`config.mk`:
```
export PLATFORM = asap7
export DESIGN_NAME = mips32_prog_loader_flat
export DESIGN_NICKNAME = d
export VERILOG_FILES = /design/src/rtl/mips32_prog_loader_if.sv /design/src/rtl/mips32_prog_loader.sv /design/src/flat_wrapper.sv
export SDC_FILE = /design/constraint.sdc
export NUM_CORES = 1
export LEC_CHECK = 0
export BUFFER_PORTS_ARGS = -buffer_cell BUFx2_ASAP7_75t_R
export CAP_MARGIN = 20
export CORE_ASPECT_RATIO = 1.75
export CORE_UTILIZATION = 30
export CORNER = WC
export DETAILED_ROUTE_END_ITERATION = 16
export PLACE_DENSITY = 0.61
export SLEW_MARGIN = 20
export SYNTH_ARGS = -nofsm -noshare
export SYNTH_HDL_FRONTEND = slang
export SYNTH_SLANG_ARGS = --single-unit
```
`constraint.sdc`:
```
# times in ps, capacitances in fF
create_clock -name clk1 -period 840 [get_ports clk1]
set_clock_uncertainty 20 [all_clocks]
set_input_delay 84 -clock clk1 [delete_from_list [all_inputs] [get_ports clk1]]
set_output_delay 84 -clock clk1 [all_outputs]
set_load 5 [all_outputs]
```
`src/rtl/mips32_prog_loader_if.sv`:
```
// Byte-stream input and instruction-memory write port of the mips32 program loader.
// The slave modport is the loader; the master modport is the byte source / memory side.
interface mips32_prog_loader_if #(
  parameter int ADDR_W = 10
);
  logic              in_valid;
  logic [7:0]        in_byte;
  logic              in_ready;
  logic              mem_we;
  logic [ADDR_W-1:0] mem_addr;
  logic [31:0]       mem_wdata;

  modport master (
    output in_valid, in_byte,
    input  in_ready, mem_we, mem_addr, mem_wdata
  );

  modport slave (
    input  in_valid, in_byte,
    output in_ready, mem_we, mem_addr, mem_wdata
  );
endinterface

```
`src/rtl/mips32_prog_loader.sv`:
```
// Boot loader for mips32: packs a byte stream into 32-bit words, writes them to
// instruction memory from address 0 and releases the core once HALT_WORD has been written.
//
// state   | meaning
// IDLE    | after reset, waiting for start, core held
// LOAD    | accepting bytes into the word being assembled
// WRITE   | one-cycle write strobe of the assembled word
// RELEASE | one-cycle core_go pulse, hold dropped
// DONE    | HALT_WORD written, core running, waiting for a restart
// ERR     | MAX_WORDS written without HALT_WORD, core held
module mips32_prog_loader #(
  parameter int          ADDR_W     = 10,
  parameter int          MAX_WORDS  = 1024,
  parameter bit          BIG_ENDIAN = 1'b1,
  parameter logic [31:0] HALT_WORD  = 32'hfc000000
) (
  input  logic                clk1,
  input  logic                rst,
  input  logic                start,
  mips32_prog_loader_if.slave bus,
  output logic                core_hold,
  output logic                core_go,
  output logic [ADDR_W:0]     word_count,
  output logic                done,
  output logic                err_overflow
);

  typedef enum logic [2:0] {
    S_IDLE,
    S_LOAD,
    S_WRITE,
    S_RELEASE,
    S_DONE,
    S_ERR
  } state_t;

  localparam logic [ADDR_W:0] LAST_SLOT = (ADDR_W+1)'(MAX_WORDS - 1);
  localparam logic [ADDR_W:0] WC_ONE    = (ADDR_W+1)'(1);

  state_t      state;
  state_t      state_nxt;
  logic [1:0]  byte_idx;
  logic [1:0]  lane;
  logic [31:0] word;
  logic        xfer;
  logic        restart;
  logic        in_ready;
  logic        mem_we;

  assign xfer    = (state == S_LOAD) && bus.in_valid;
  assign restart = start && (state == S_IDLE || state == S_DONE || state == S_ERR);
  // Big-endian puts the first byte of a word in the top lane.
  assign lane    = BIG_ENDIAN ? ~byte_idx : byte_idx;

  always_ff @(posedge clk1) begin
    if (rst) begin
      state <= S_IDLE;
    end else begin
      state <= state_nxt;
    end
  end

  always_comb begin
    state_nxt = state;
    case (state)
      S_IDLE:    if (restart) state_nxt = S_LOAD;
      S_LOAD:    if (xfer && byte_idx == 2'd3) state_nxt = S_WRITE;
      S_WRITE: begin
        if (word == HALT_WORD) begin
          state_nxt = S_RELEASE;
        end else if (word_count == LAST_SLOT) begin
          state_nxt = S_ERR;
        end else begin
          state_nxt = S_LOAD;
        end
      end
      S_RELEASE: state_nxt = S_DONE;
      S_DONE:    if (restart) state_nxt = S_LOAD;
      S_ERR:     if (restart) state_nxt = S_LOAD;
      default:   state_nxt = S_IDLE;
    endcase
  end

  always_ff @(posedge clk1) begin
    if (rst) begin
      word_count <= '0;
      byte_idx   <= '0;
      word       <= '0;
    end else if (restart) begin
      word_count <= '0;
      byte_idx   <= '0;
    end else if (xfer) begin
      word[{lane, 3'b000} +: 8] <= bus.in_byte;
      byte_idx                  <= byte_idx + 2'd1;
    end else if (state == S_WRITE) begin
      word_count <= word_count + WC_ONE;
    end
  end

  always_comb begin
    in_ready     = 1'b0;
    mem_we       = 1'b0;
    core_go      = 1'b0;
    core_hold    = 1'b1;
    done         = 1'b0;
    err_overflow = 1'b0;
    case (state)
      S_LOAD:    in_ready = 1'b1;
      S_WRITE:   mem_we   = 1'b1;
      S_RELEASE: begin
        core_go   = 1'b1;
        core_hold = 1'b0;
      end
      S_DONE: begin
        done      = 1'b1;
        core_hold = 1'b0;
      end
      S_ERR:     err_overflow = 1'b1;
      default:   ;
    endcase
  end

  assign bus.in_ready  = in_ready;
  assign bus.mem_we    = mem_we;
  assign bus.mem_addr  = word_count[ADDR_W-1:0];
  assign bus.mem_wdata = word;

endmodule

```
`src/flat_wrapper.sv`:
```
// flat-port wrapper written by rule: the top's interface ports become plain ports
module mips32_prog_loader_flat 
#(
  parameter int          ADDR_W     = 10,
  parameter int          MAX_WORDS  = 1024,
  parameter bit          BIG_ENDIAN = 1'b1,
  parameter logic [31:0] HALT_WORD  = 32'hfc000000
)
  (clk1, rst, start, core_hold, core_go, word_count, done, err_overflow, bus_in_valid, bus_in_byte, bus_in_ready, bus_mem_we, bus_mem_addr, bus_mem_wdata);
  mips32_prog_loader_if #(.ADDR_W(ADDR_W)) bus_i ();
  input  logic clk1;
  input  logic rst;
  input  logic start;
  output logic core_hold;
  output logic core_go;
  output logic [ADDR_W:0] word_count;
  output logic done;
  output logic err_overflow;
  input wire logic [$bits(bus_i.in_valid)-1:0] bus_in_valid;
  input wire logic [$bits(bus_i.in_byte)-1:0] bus_in_byte;
  output wire logic [$bits(bus_i.in_ready)-1:0] bus_in_ready;
  output wire logic [$bits(bus_i.mem_we)-1:0] bus_mem_we;
  output wire logic [$bits(bus_i.mem_addr)-1:0] bus_mem_addr;
  output wire logic [$bits(bus_i.mem_wdata)-1:0] bus_mem_wdata;
  assign bus_i.in_valid = bus_in_valid;
  assign bus_i.in_byte = bus_in_byte;
  assign bus_in_ready = bus_i.in_ready;
  assign bus_mem_we = bus_i.mem_we;
  assign bus_mem_addr = bus_i.mem_addr;
  assign bus_mem_wdata = bus_i.mem_wdata;
  mips32_prog_loader #(.ADDR_W(ADDR_W), .MAX_WORDS(MAX_WORDS), .BIG_ENDIAN(BIG_ENDIAN), .HALT_WORD(HALT_WORD)) u_core (.clk1(clk1), .rst(rst), .start(start), .bus(bus_i), .core_hold(core_hold), .core_go(core_go), .word_count(word_count), .done(done), .err_overflow(err_overflow));
endmodule
```
==> results of run 1 <==
per-layer routing:
metal	vias up	share of wire, %	global-route usage [%]
M3	140	50	11.0
M1	962	-	-
M6	0	0	0
M5	0	3.8	1.86
M4	31	11	2.18
M7	-	0	0
M2	1222	35	10.3
path summary, 6_finish.rpt:
path                                                        start                                     to  slack (ps)
worst max-delay path                 u_core.state[1]$_SDFFE_PP0P_           u_core.state[2]$_SDFFE_PP0P_         322
worst min-delay path                               bus_in_byte[2]  u_core.bus.mem_wdata[26]$_SDFFE_PP0P_          32
worst max register to register       u_core.state[1]$_SDFFE_PP0P_           u_core.state[2]$_SDFFE_PP0P_         322
worst min register to register  u_core.word_count[1]$_SDFFE_PP0P_      u_core.word_count[1]$_SDFFE_PP0P_          84
logic make-up (layout without fill, tap and decap cells):
group	Yosys count	count (layout)	share of synthesized area, %
buffers and inverters	115	134	21.0
AND/OR/NAND/NOR	87	87	22.3
flip-flops	48	48	39.4
AO/OA/AOI/OAI	47	47	15.1
XOR/XNOR	5	5	2.26
power by group:
group / internal, mW / total [mW] / switching, mW
sequential: 0.0546 / 0.0561 / 0.00140
combinational: 0.00475 / 0.0119 / 0.00675
clock: 0.0288 / 0.0466 / 0.0178
total: 0.0881 / 0.115 / 0.0260
area by class of cell:
class                   instances  share of cell area (%)
clock buffers                   8                    3.73
inverters                      53                    5.79
well taps                     104                    7.53
flip-flops and latches         48                    34.7
repair buffers                 73                    13.4
multi-input cells             139                    34.9
cell usage in the layout (no fill, tap or decap), drive strengths merged:
| cell | instances |
|---|---|
| OR5 | 4 |
| BUF | 81 |
| AO32 | 1 |
| OA21 | 3 |
| AND4 | 6 |
| OA211 | 37 |
| DFFHQN | 48 |
| INV | 53 |
| XNOR2 | 5 |
| OR2 | 2 |
| AO21 | 3 |
| AND2 | 6 |
| NAND2 | 44 |
| NOR2 | 4 |
| AND3 | 9 |
| OR4 | 5 |
| OAI21 | 3 |
| OR3 | 7 |
sequential cells by signal, summed over array words and instances, names as in the netlist:
signal / flops
u_core.bus.mem_wdata: 32
u_core.byte_idx: 2
u_core.state: 3
u_core.word_count: 11
==> impl_results.md, run 1 <==
* Status: complete, no violations
* CP bufs+invs at 2
* Worst endpoint required time at 905 ps
* Final cell count without fillers at 425
* Htree depth at 2
* PortBufs at 70
* Post-DP HPWL at 553 um
* CP arrival at slightly below 600 ps
* Synth Net Count at 314
* Minimum clock period at around 520 ps
* Via Count at 2,355
* Die area at 167 um^2
* Slew HR at 32.2%
* Total congestion overflow at 0
* Wirelength per Cell at 1.68 um
* Slowest CP cell: DFFHQNx1
* Die height at approximately 16 um
* Count leader, synth: INVx1
* Hold Path Class: input port to flop
* Root buffer cell: BUFx4
* M3 WL at between 300 and 400 um
* M2 wire length at 253 um
* Top cells by area, synth: DFFHQNx1 (39%), OA211x2 (12%), NAND2x1 (11%)
* GPL Wtd Cong at 0.541
* Least-Margin Pin Slew at between 200 and 250 ps
* RSZ-0062 raised after global routing: false
* Yosys top cell by area: DFFHQNx1
* Setup CP Type: flop to flop
* CTS resizes at 0
* Starting DRT DRC Count at 49
* CP Cell Sequence: INVx1 -> OR4x1 -> OR3x1 -> BUFx3 -> AO32x1 -> OA211x2
* Footprint of the multi-input gates at around 14 um^2
* First-pass GRT wire length at 1.09 mm
* Worst setup SP type: flop
* Total wire length at 714 um
* Post-route total power at between 0.1 and 0.15 mW
* GR Util All Layers at 5.23%
* CP top delay family: simple AND/OR/NAND/NOR gates
* Distinct cells, synth at 22
* Worst hold stages at 2
* Final Worst Setup Slack at 322 ps
* Fmax at 1.93 GHz
* Async SR Flop Fraction at 0%
* NumNets Final at approximately 330
* Setup TNS at 0 ps
* Clk sinks at 48
* WL M4 at 75 um
* Avg Cell Area, Syn at 0.118 um^2
* CTS tree: built
* Util after Layout at 35.2%
* Max VDD drop at a little over 0.8 mV
* Place WS at 289 ps
* Num ports at 71
* Post-route cell area at 40.3 um^2
* Detailed Routing Iterations Pass 1 at 2
* Clock buffer depth at 2
* FF+latch area at 14.0 um^2
* Hold Buf Count CTS at 0
* Dpl cells at a little over 400
* CP max stage delay at 140 ps
* Post-synth top area share at 39.4%
* Fillers at 583
* Register area share after synthesis at 39.4%
* Remaining DRCs at 0
* Die Span X at 10.2 um
* Routed Antenna Nets at 0
* Synth Instances at 302
* Warnings from Yosys at 1
* Max-cap viol count at 0
* Initial core utilization at 31.0%
* Layout cell share with drive strength beyond 1 at 42.4%
* Yosys reg bits at 48
* Fin Hold WS at 31.9 ps
* R2R cell count at 6
* Endpoints failing setup at 0
* P per Cell Area at 2840 nW/um^2
* FP Rows at 52
* Final Cycle Share at 61.6%
* Crit path depth at 6
* Clock latency at the later pin of the worst-skew pair at 84 ps
* Leak pwr at 593 nW
* Largest net degree at the start of global routing at 25
* Vias in the first global route at 2,262
* Critical path peak fanout at 12
* Ys flop type: DFFHQNx1
* Clock-pin transition on the worst setup and hold timing paths at around 43 ps
* CTS buffer count at 5
* Synth Cell Area at 35.5 um^2
* Placeable core area at 114 um^2
* N_diodes at 0
* DP Area at 38.6 um^2
* Final hold viol count at 0
* Crit. End Element: flop
* Slew Limit Fails at 0
* Area Growth Syn to Fin at 13.6%
* Post-CTS setup repair buffer count at 0
* Via density at 5.54
* Commonest cells post-synth: INVx1 (52), BUFx2 (50), DFFHQNx1 (48), NAND2x1 (44), OA211x2 (37)
No activity file was read; power rests on OpenSTA's default activity.
==> inputs of run 2 (changes only) <==
--- a/config.mk
+++ b/config.mk
@@ -5,13 +5,14 @@
 export SDC_FILE = /design/constraint.sdc
 export NUM_CORES = 1
 export LEC_CHECK = 0
+export ABC_AREA = 1
 export BUFFER_PORTS_ARGS = -buffer_cell BUFx2_ASAP7_75t_R
 export CAP_MARGIN = 20
 export CORE_ASPECT_RATIO = 1.75
 export CORE_UTILIZATION = 30
 export CORNER = WC
 export DETAILED_ROUTE_END_ITERATION = 16
-export PLACE_DENSITY = 0.61
+export PLACE_DENSITY = 0.62
 export SLEW_MARGIN = 20
 export SYNTH_ARGS = -nofsm -noshare
 export SYNTH_HDL_FRONTEND = slang
==> constraint.sdc (replaced) <==
# times in ps, capacitances in fF
create_clock -name clk1 -period 430 [get_ports clk1]
set_clock_uncertainty 20 [all_clocks]
set_input_delay 43 -clock clk1 [delete_from_list [all_inputs] [get_ports clk1]]
set_output_delay 43 -clock clk1 [all_outputs]
set_load 5 [all_outputs]
==> run 2 against run 1 <==
- design area up 13%
- sequential share of layout area fell by 4.0 points
- largest cell class unchanged
- count of clock-buffer cells in the layout decreased by 1
- die area up 3.2%
- critical endpoint is now bus_mem_we
- sequential power is 100% higher
- highest routed layer unchanged
- global-route usage rose by 0.67 points
- largest power group unchanged
==> impl_results.md, run 2 <==
* Count leader, synth: INVx1
* Htree depth at 2 (unchanged)
* Slowest CP cell: DFFHQNx1
* CP max stage delay at 85 ps (-55 ps)
* Via Count at 2,843 (+21%)
* Most common library cell in the layout ignoring fill and taps: BUFx2
* Setup CP Type: flop to primary output
* Top cells by area, synth: DFFHQNx1 (38%), AO21x1 (6.9%), INVx1 (6.9%)
* Routed Antenna Nets at 0 (unchanged)
* Largest net degree at the start of global routing at 27 (+8.0%)
* P per Cell Area at 5110 nW/um^2 (+80%)
* Post-DP HPWL at 660 um (+19%)
* Vias in the first global route at 2,758 (+22%)
* Commonest cells post-synth: INVx1 (58), DFFHQNx1 (48), AO21x1 (29), AND3x1 (28), NAND2x1 (28)
* First-pass GRT wire length at 1.31 mm (+21%)
* Leak pwr at 612 nW (+3.1%)
* Worst endpoint required time at 367 ps (-538 ps)
* Dpl cells at 484 (+17%)
* Least-Margin Pin Slew at 126 ps (-91.0 ps)
* Internal Power at 0.159 mW (+80%)
* FP Rows at 53 (+1.9%)
* R2R cell count at 9 (+3)
* GPL Wtd Cong at 0.535 (-1.1%)
* CP arrival at 354 ps (-229 ps)
* Clock-pin transition on the worst setup and hold timing paths at 39 ps (-4 ps)
* Num ports at 71 (unchanged)
* Synth Cell Area at 36.8 um^2 (+3.8%)
* Root buffer cell: BUFx4
* Setup TNS at 0 ps (unchanged)
* CP Cell Sequence: INVx1 -> AND3x1 -> BUFx3 -> BUFx2
* Crit. End Element: primary output
* Layout cell share with drive strength beyond 1 at 30.8% (-12 points)
* PortBufs at 70 (unchanged)
* Fmax at 2.40 GHz
* NumNets Final at 407 (+23%)
* Synth Net Count at 334 (+6.4%)
* Worst hold stages at 4 (+2)
* Sw frac at 31.5% (+8.9 points)
* Slew HR at 60.6% (+28 points)
* Clock latency at the later pin of the worst-skew pair at 84 ps (about the same)
* Die height at 16.7 um (+1.6%)
* Final hold viol count at 0 (unchanged)
* GR Util All Layers at 5.91% (+0.67 points)
* Comb pwr share at 25.5% (+15 points)
* Via density at 5.66 (+2.2%)
* Clk sinks at 48 (unchanged)
* Warnings from Yosys at 1 (unchanged)
* Fillers at 662 (+14%)
* Yosys reg bits at 48 (unchanged)
* Most frequent cells in the layout: BUFx2 (85), INVx1 (58), DFFHQNx1 (48)
* Slew Limit Fails at 0 (unchanged)
* Final Worst Setup Slack at 13.2 ps (-309 ps)
* CTS tree: built
* Die Span X at 10.4 um (+1.5%)
* N_diodes at 0 (unchanged)
* Reg power frac at 49.1% (+0.2 points)
* Total wire length at 823 um (+15%)
* Max-cap viol count at 0 (unchanged)
* Status: complete, no violations
* Max VDD drop at 1.97 mV (+140%)
* Critical path peak fanout at 5 (-7)
* Wirelength per Cell at 1.64 um (-2.4%)
* Initial core utilization at 30.9% (-0.051 points)
* Place WS at 3.31 ps (-286 ps)
* Register area share after synthesis at 38.0% (-1.4 points)
* Clock buffer depth at 2 (unchanged)
* Final cell count without fillers at 502 (+18%)
* Die area at 173 um^2 (+3.2%)
* Detailed Routing Iterations Pass 1 at 3 (+1)
* Worst setup SP type: flop
* Async SR Flop Fraction at 0% (unchanged)
* Fin Hold WS at 2.77 ps (-29.1 ps)
* Footprint of the multi-input gates at 18.5 um^2 (+32%)
* Area Growth Syn to Fin at 23.8%
* Hold Path Class: input port to flop
* Synth Instances at 322 (+6.6%)
* Avg Cell Area, Syn at 0.114 um^2 (-2.7%)
* Final Cycle Share at slightly below 100%
* Starting DRT DRC Count at 68 (+39%)
* Clk network pwr share at 25.5% (-15 points)
* Ys flop type: DFFHQNx1
* Endpoints failing setup at 0 (unchanged)
* Distinct cells, synth at 25 (+14%)
* Total congestion overflow at 0 (unchanged)
* Remaining DRCs at 0 (unchanged)
* Switching Power at 0.0734 mW (+180%)
* Yosys top cell by area: DFFHQNx1
* FF+latch area at 14.0 um^2 (unchanged)
* Largest register FFs at 32 (unchanged)
* Minimum clock period at 417 ps
* Placeable core area at 119 um^2 (+3.9%)
* Post-synth top area share at 38.0% (-1.4 points)
* CTS buffer count at 5 (unchanged)
[run 2: cell types whose count changed in the layout (fill, tap and decap cells not counted), sizes merged, moves of 5 or more]
cell / delta
BUF: +13
OR3: +19
NOR2: +24
XNOR2: -5
AOI21: +17
OA21: +8
OA211: -36
INV: +8
AND3: +20
NAND2: -12
AND4: -6
AO21: +26
[run 2: critical path, delay by kind of cell, from the launching register on]
kind                   cells  cell delay, ps
buffers and inverters      3             124
DFF                        1              85
and+or+nand+nor            1              60
[run 2: cell families after synthesis]
family          count (synthesis)  share of synthesized area, %
simple gates                  130                          32.8
compound gates                 63                          17.4
buf+inv                        81                          11.8
flops                          48                          38.0
[run 2: cell type report]
type | count | area share, %
clock buffers | 7 | 1.73
clock inverters | 1 | 0.160
inverters | 60 | 5.92
multi-input cells | 193 | 40.6
flip-flops and latches | 48 | 30.7
well taps | 106 | 6.78
repair buffers | 87 | 14.1
[run 2: routing by layer]
layer  vias up  wire, um  global-route usage (%)
M1        1161         -                       -
M2        1489       276                    11.2
M3         152       452                    13.3
M4          41        53                    1.30
M5           0        40                    2.63
M6           0         0                       0
M7           -         0                       0
[run 2: timing repair]
item / in CTS / in global routing
hold buffers: 9 / 0
gates resized for setup: 1 / 0
pin swaps: 0 / 1
endpoints found under the setup margin: 1 / 9
setup buffers: 0 / 1
hold endpoints to repair: 10 / 0
[run 2: power groups by stage]
stage	combinational [mW]	sequential [mW]	clock, mW
2_1_floorplan	0.0467	0.119	0
3_3_place_gp	0.0582	0.119	0
3_5_place_dp	0.0586	0.119	0
4_1_cts	0.0599	0.114	0.0603
5_1_grt	0.0627	0.115	0.0631
6_report	0.0593	0.114	0.0593
[run 2: final timing paths]
path                                startpoint                              endpoint  slack, ps
max               u_core.state[1]$_SDFFE_PP0P_                            bus_mem_we         13
min                               bus_in_valid          u_core.state[1]$_SDFFE_PP0P_          3
max reg2reg       u_core.state[0]$_SDFFE_PP0P_  u_core.bus.mem_wdata[7]$_SDFFE_PP0P_         15
min reg2reg  u_core.word_count[3]$_SDFFE_PP0P_     u_core.word_count[3]$_SDFFE_PP0P_         66
[run 2: through the flow]
step	instance area, um^2	total power [mW]	util, %
finish	45.6	0.233	38.3
global route	45.6	0.240	38.3
CTS	45.4	0.234	38.2
detailed placement	43.9	0.177	36.9
global placement	43.9	0.177	36.9
floorplan	36.8	0.166	-
==> inputs of run 3 (changes only) <==
--- a/config.mk
+++ b/config.mk
@@ -9,11 +9,10 @@
 export BUFFER_PORTS_ARGS = -buffer_cell BUFx2_ASAP7_75t_R
 export CAP_MARGIN = 20
 export CORE_ASPECT_RATIO = 1.75
+export CORE_MARGIN = 1.2
 export CORE_UTILIZATION = 30
 export CORNER = WC
 export DETAILED_ROUTE_END_ITERATION = 16
-export PLACE_DENSITY = 0.62
-export SLEW_MARGIN = 20
 export SYNTH_ARGS = -nofsm -noshare
 export SYNTH_HDL_FRONTEND = slang
 export SYNTH_SLANG_ARGS = --single-unit
==> run 3 against run 2 <==
- non-clock buffer count increased by 3
- power increased by 0.81%
- core utilization increased by 0.21 points
- flip-flop and latch count unchanged
- sequential share of layout area decreased by 0.17 points
- final cell count increased by 0.60%
- largest cell class unchanged
- first-iteration DRC count decreased by 34%
- worst setup slack improved by 3.8 ps
==> impl_results.md, run 3 (synthesized netlist as in run 2, its figures left out) <==
* Area Growth Syn to Fin at 24.4%
* GR Util All Layers at 5.67% (-0.24 points)
* Minimum clock period at 413 ps (-3.79 ps)
* Wirelength per Cell at 1.67 um (+1.7%)
* Place WS at 0.373 ps (-2.94 ps)
* Worst hold stages at 3 (-1)
* Die area at 184 um^2 (+6.3%)
* Num ports at 71 (unchanged)
* Final hold viol count at 0 (unchanged)
* Htree depth at 2 (unchanged)
* Final Worst Setup Slack at 17.0 ps (+3.79 ps)
* First-pass GRT wire length at 1.30 mm (-1.1%)
* Remaining DRCs at 0 (unchanged)
* Final Cycle Share at 96.1% (-0.88 points)
* FP Rows at 53 (unchanged)
* Clock latency at the later pin of the worst-skew pair at 84 ps (about the same)
* Least-Margin Pin Slew at 132 ps (+6.47 ps)
* Footprint of the multi-input gates at 18.5 um^2 (about the same)
* Hold Path Class: input port to flop
* Worst endpoint required time at 367 ps (about the same)
* Vias in the first global route at 2,759 (+0.036%)
* Setup CP Type: flop to primary output
* Post-route total power at 0.235 mW (+0.81%)
* CP arrival at 350 ps (-4 ps)
* WHS Endpoint: u_core.bus.mem_wdata[0]$_SDFFE_PP0P_
* Slew HR at 58.6% (-2.0 points)
* Final cell count without fillers at 505 (+0.60%)
* Endpoints failing setup at 0 (unchanged)
* CTS tree: built
* Die height at 17.1 um (+2.4%)
* Layout cell share with drive strength beyond 1 at 31.6% (+0.77 points)
* NumNets Final at 410 (+0.74%)
* Fin Hold WS at 5.79 ps (+3.02 ps)
* Detailed Routing Iterations Pass 1 at 4 (+1)
* Clock buffer depth at 2 (unchanged)
* Worst setup SP type: flop
* CTS buffer count at 5 (unchanged)
* Initial core utilization at 30.9% (unchanged)
* WL M4 at 65 um (+23%)
* Slew Limit Fails at 0 (unchanged)
* Largest register FFs at 32 (unchanged)
* M2 wire length at 281 um (+1.8%)
* Status: complete, no violations
* Total congestion overflow at 0 (unchanged)
* Die Span X at 10.8 um (+3.9%)
* Post-DP HPWL at 667 um (+1.1%)
* N_diodes at 0 (unchanged)
* Register-to-register setup slack at 21 ps (+6 ps)
* RSZ-0062 raised after global routing: false
* Total wire length at 842 um (+2.3%)
* Largest net degree at the start of global routing at 27 (unchanged)
* FF+latch area at 14.0 um^2 (unchanged)
* Fillers at 647 (-2.3%)
* Via density at 5.59 (-1.4%)
* Crit path from: u_core.state[2]$_SDFFE_PP0P_
* M3 WL at 463 um (+2.4%)
* Placeable core area at 119 um^2 (unchanged)
* R2r endpoint: u_core.bus.mem_wdata[0]$_SDFFE_PP0P_
* Root buffer cell: BUFx4
* Fmax at 2.42 GHz (+0.92%)
* PortBufs at 70 (unchanged)
* Leak pwr at 617 nW (+0.92%)
* Clk sinks at 48 (unchanged)
* R2R cell count at 9 (unchanged)
* P per Cell Area at 5120 nW/um^2 (+0.26%)
* Most common library cell in the layout ignoring fill and taps: BUFx2
* Critical path peak fanout at 4 (-1)
* Dpl cells at 484 (unchanged)
* Hold Startpoint: bus_in_byte[0]
* Most frequent cells in the layout: BUFx2 (87), INVx1 (58), DFFHQNx1 (48)
* Via Count at 2,821 (-0.77%)
* Crit. End Element: primary output
* GPL Wtd Cong at 0.547 (+2.2%)
* Max-cap viol count at 0 (unchanged)
* Clock-pin transition on the worst setup and hold timing paths at 42 ps (+3 ps)
* Starting DRT DRC Count at 45 (-34%)
* Routed Antenna Nets at 0 (unchanged)
* Max VDD drop at 1.33 mV (-33%)
* Reg-to-Reg Start: u_core.state[0]$_SDFFE_PP0P_
[run 3: metal layers]
metal,vias to the layer above,GRT usage [%],part of all wire (%)
M7,-,0,0
M6,0,0,0
M5,0,2.07,3.6
M4,43,1.64,7.7
M3,133,13.1,55
M2,1478,10.4,33
M1,1167,-,-
[run 3: timing repair]
action	CTS	global route
endpoints found under the hold margin	10	0
setup endpoints to repair	1	11
pin swaps	0	1
cloned	0	0
resized for setup	1	1
setup buffers	0	4
hold buffers	9	0
[run 3: metrics by stage]
| step | TNS [ps] | utilization (%) | cell area [um^2] |
|---|---|---|---|
| CTS | 0 | 38.2 | 45.4 |
| global placement | 0 | 36.9 | 43.9 |
| global route | 0 | 38.5 | 45.8 |
| floorplan | -0.950 | - | 36.8 |
| detailed placement | 0 | 36.9 | 43.9 |
| finish | 0 | 38.5 | 45.8 |
[run 3: layout make-up]
cell class                      count  share of cell area [%]
Timing Repair Buffer               90                    14.6
Clock buffer                        7                    1.72
Inverter                           60                    5.89
Sequential cell                    48                    30.5
Clock inverter                      1                   0.159
Multi-Input combinational cell    193                    40.4
Tap cell                          106                    6.75
[run 3: how the worst max path moves through the flow]
| stage | to | slack [ps] | cells past startpoint |
|---|---|---|---|
| 6_report | core_hold | 17 | 5 |
| 5_1_grt | core_hold | 1 | 5 |
| 4_1_cts | u_core.byte_idx[1]$_SDFFE_PP0P_ | 0.9 | 7 |
| 3_5_place_dp | u_core.byte_idx[1]$_SDFFE_PP0P_ | 0.4 | 7 |
| 3_3_place_gp | u_core.byte_idx[1]$_SDFFE_PP0P_ | 11 | 7 |
| 2_1_floorplan | u_core.byte_idx[1]$_SDFFE_PP0P_ | -1 | 8 |
[run 3: report_power, final]
part           switching, mW  internal [mW]
Sequential           0.00313          0.111
Combinational         0.0382         0.0220
Clock                 0.0333         0.0267
Total                 0.0746          0.160
[run 3: critical path, cell delays in order (launching register included)]
cell and delay [ps]:
DFFHQNx1 108, INVx1 32, NAND2x1 36, NOR2x1 29, NOR2x1 17, BUFx2 43
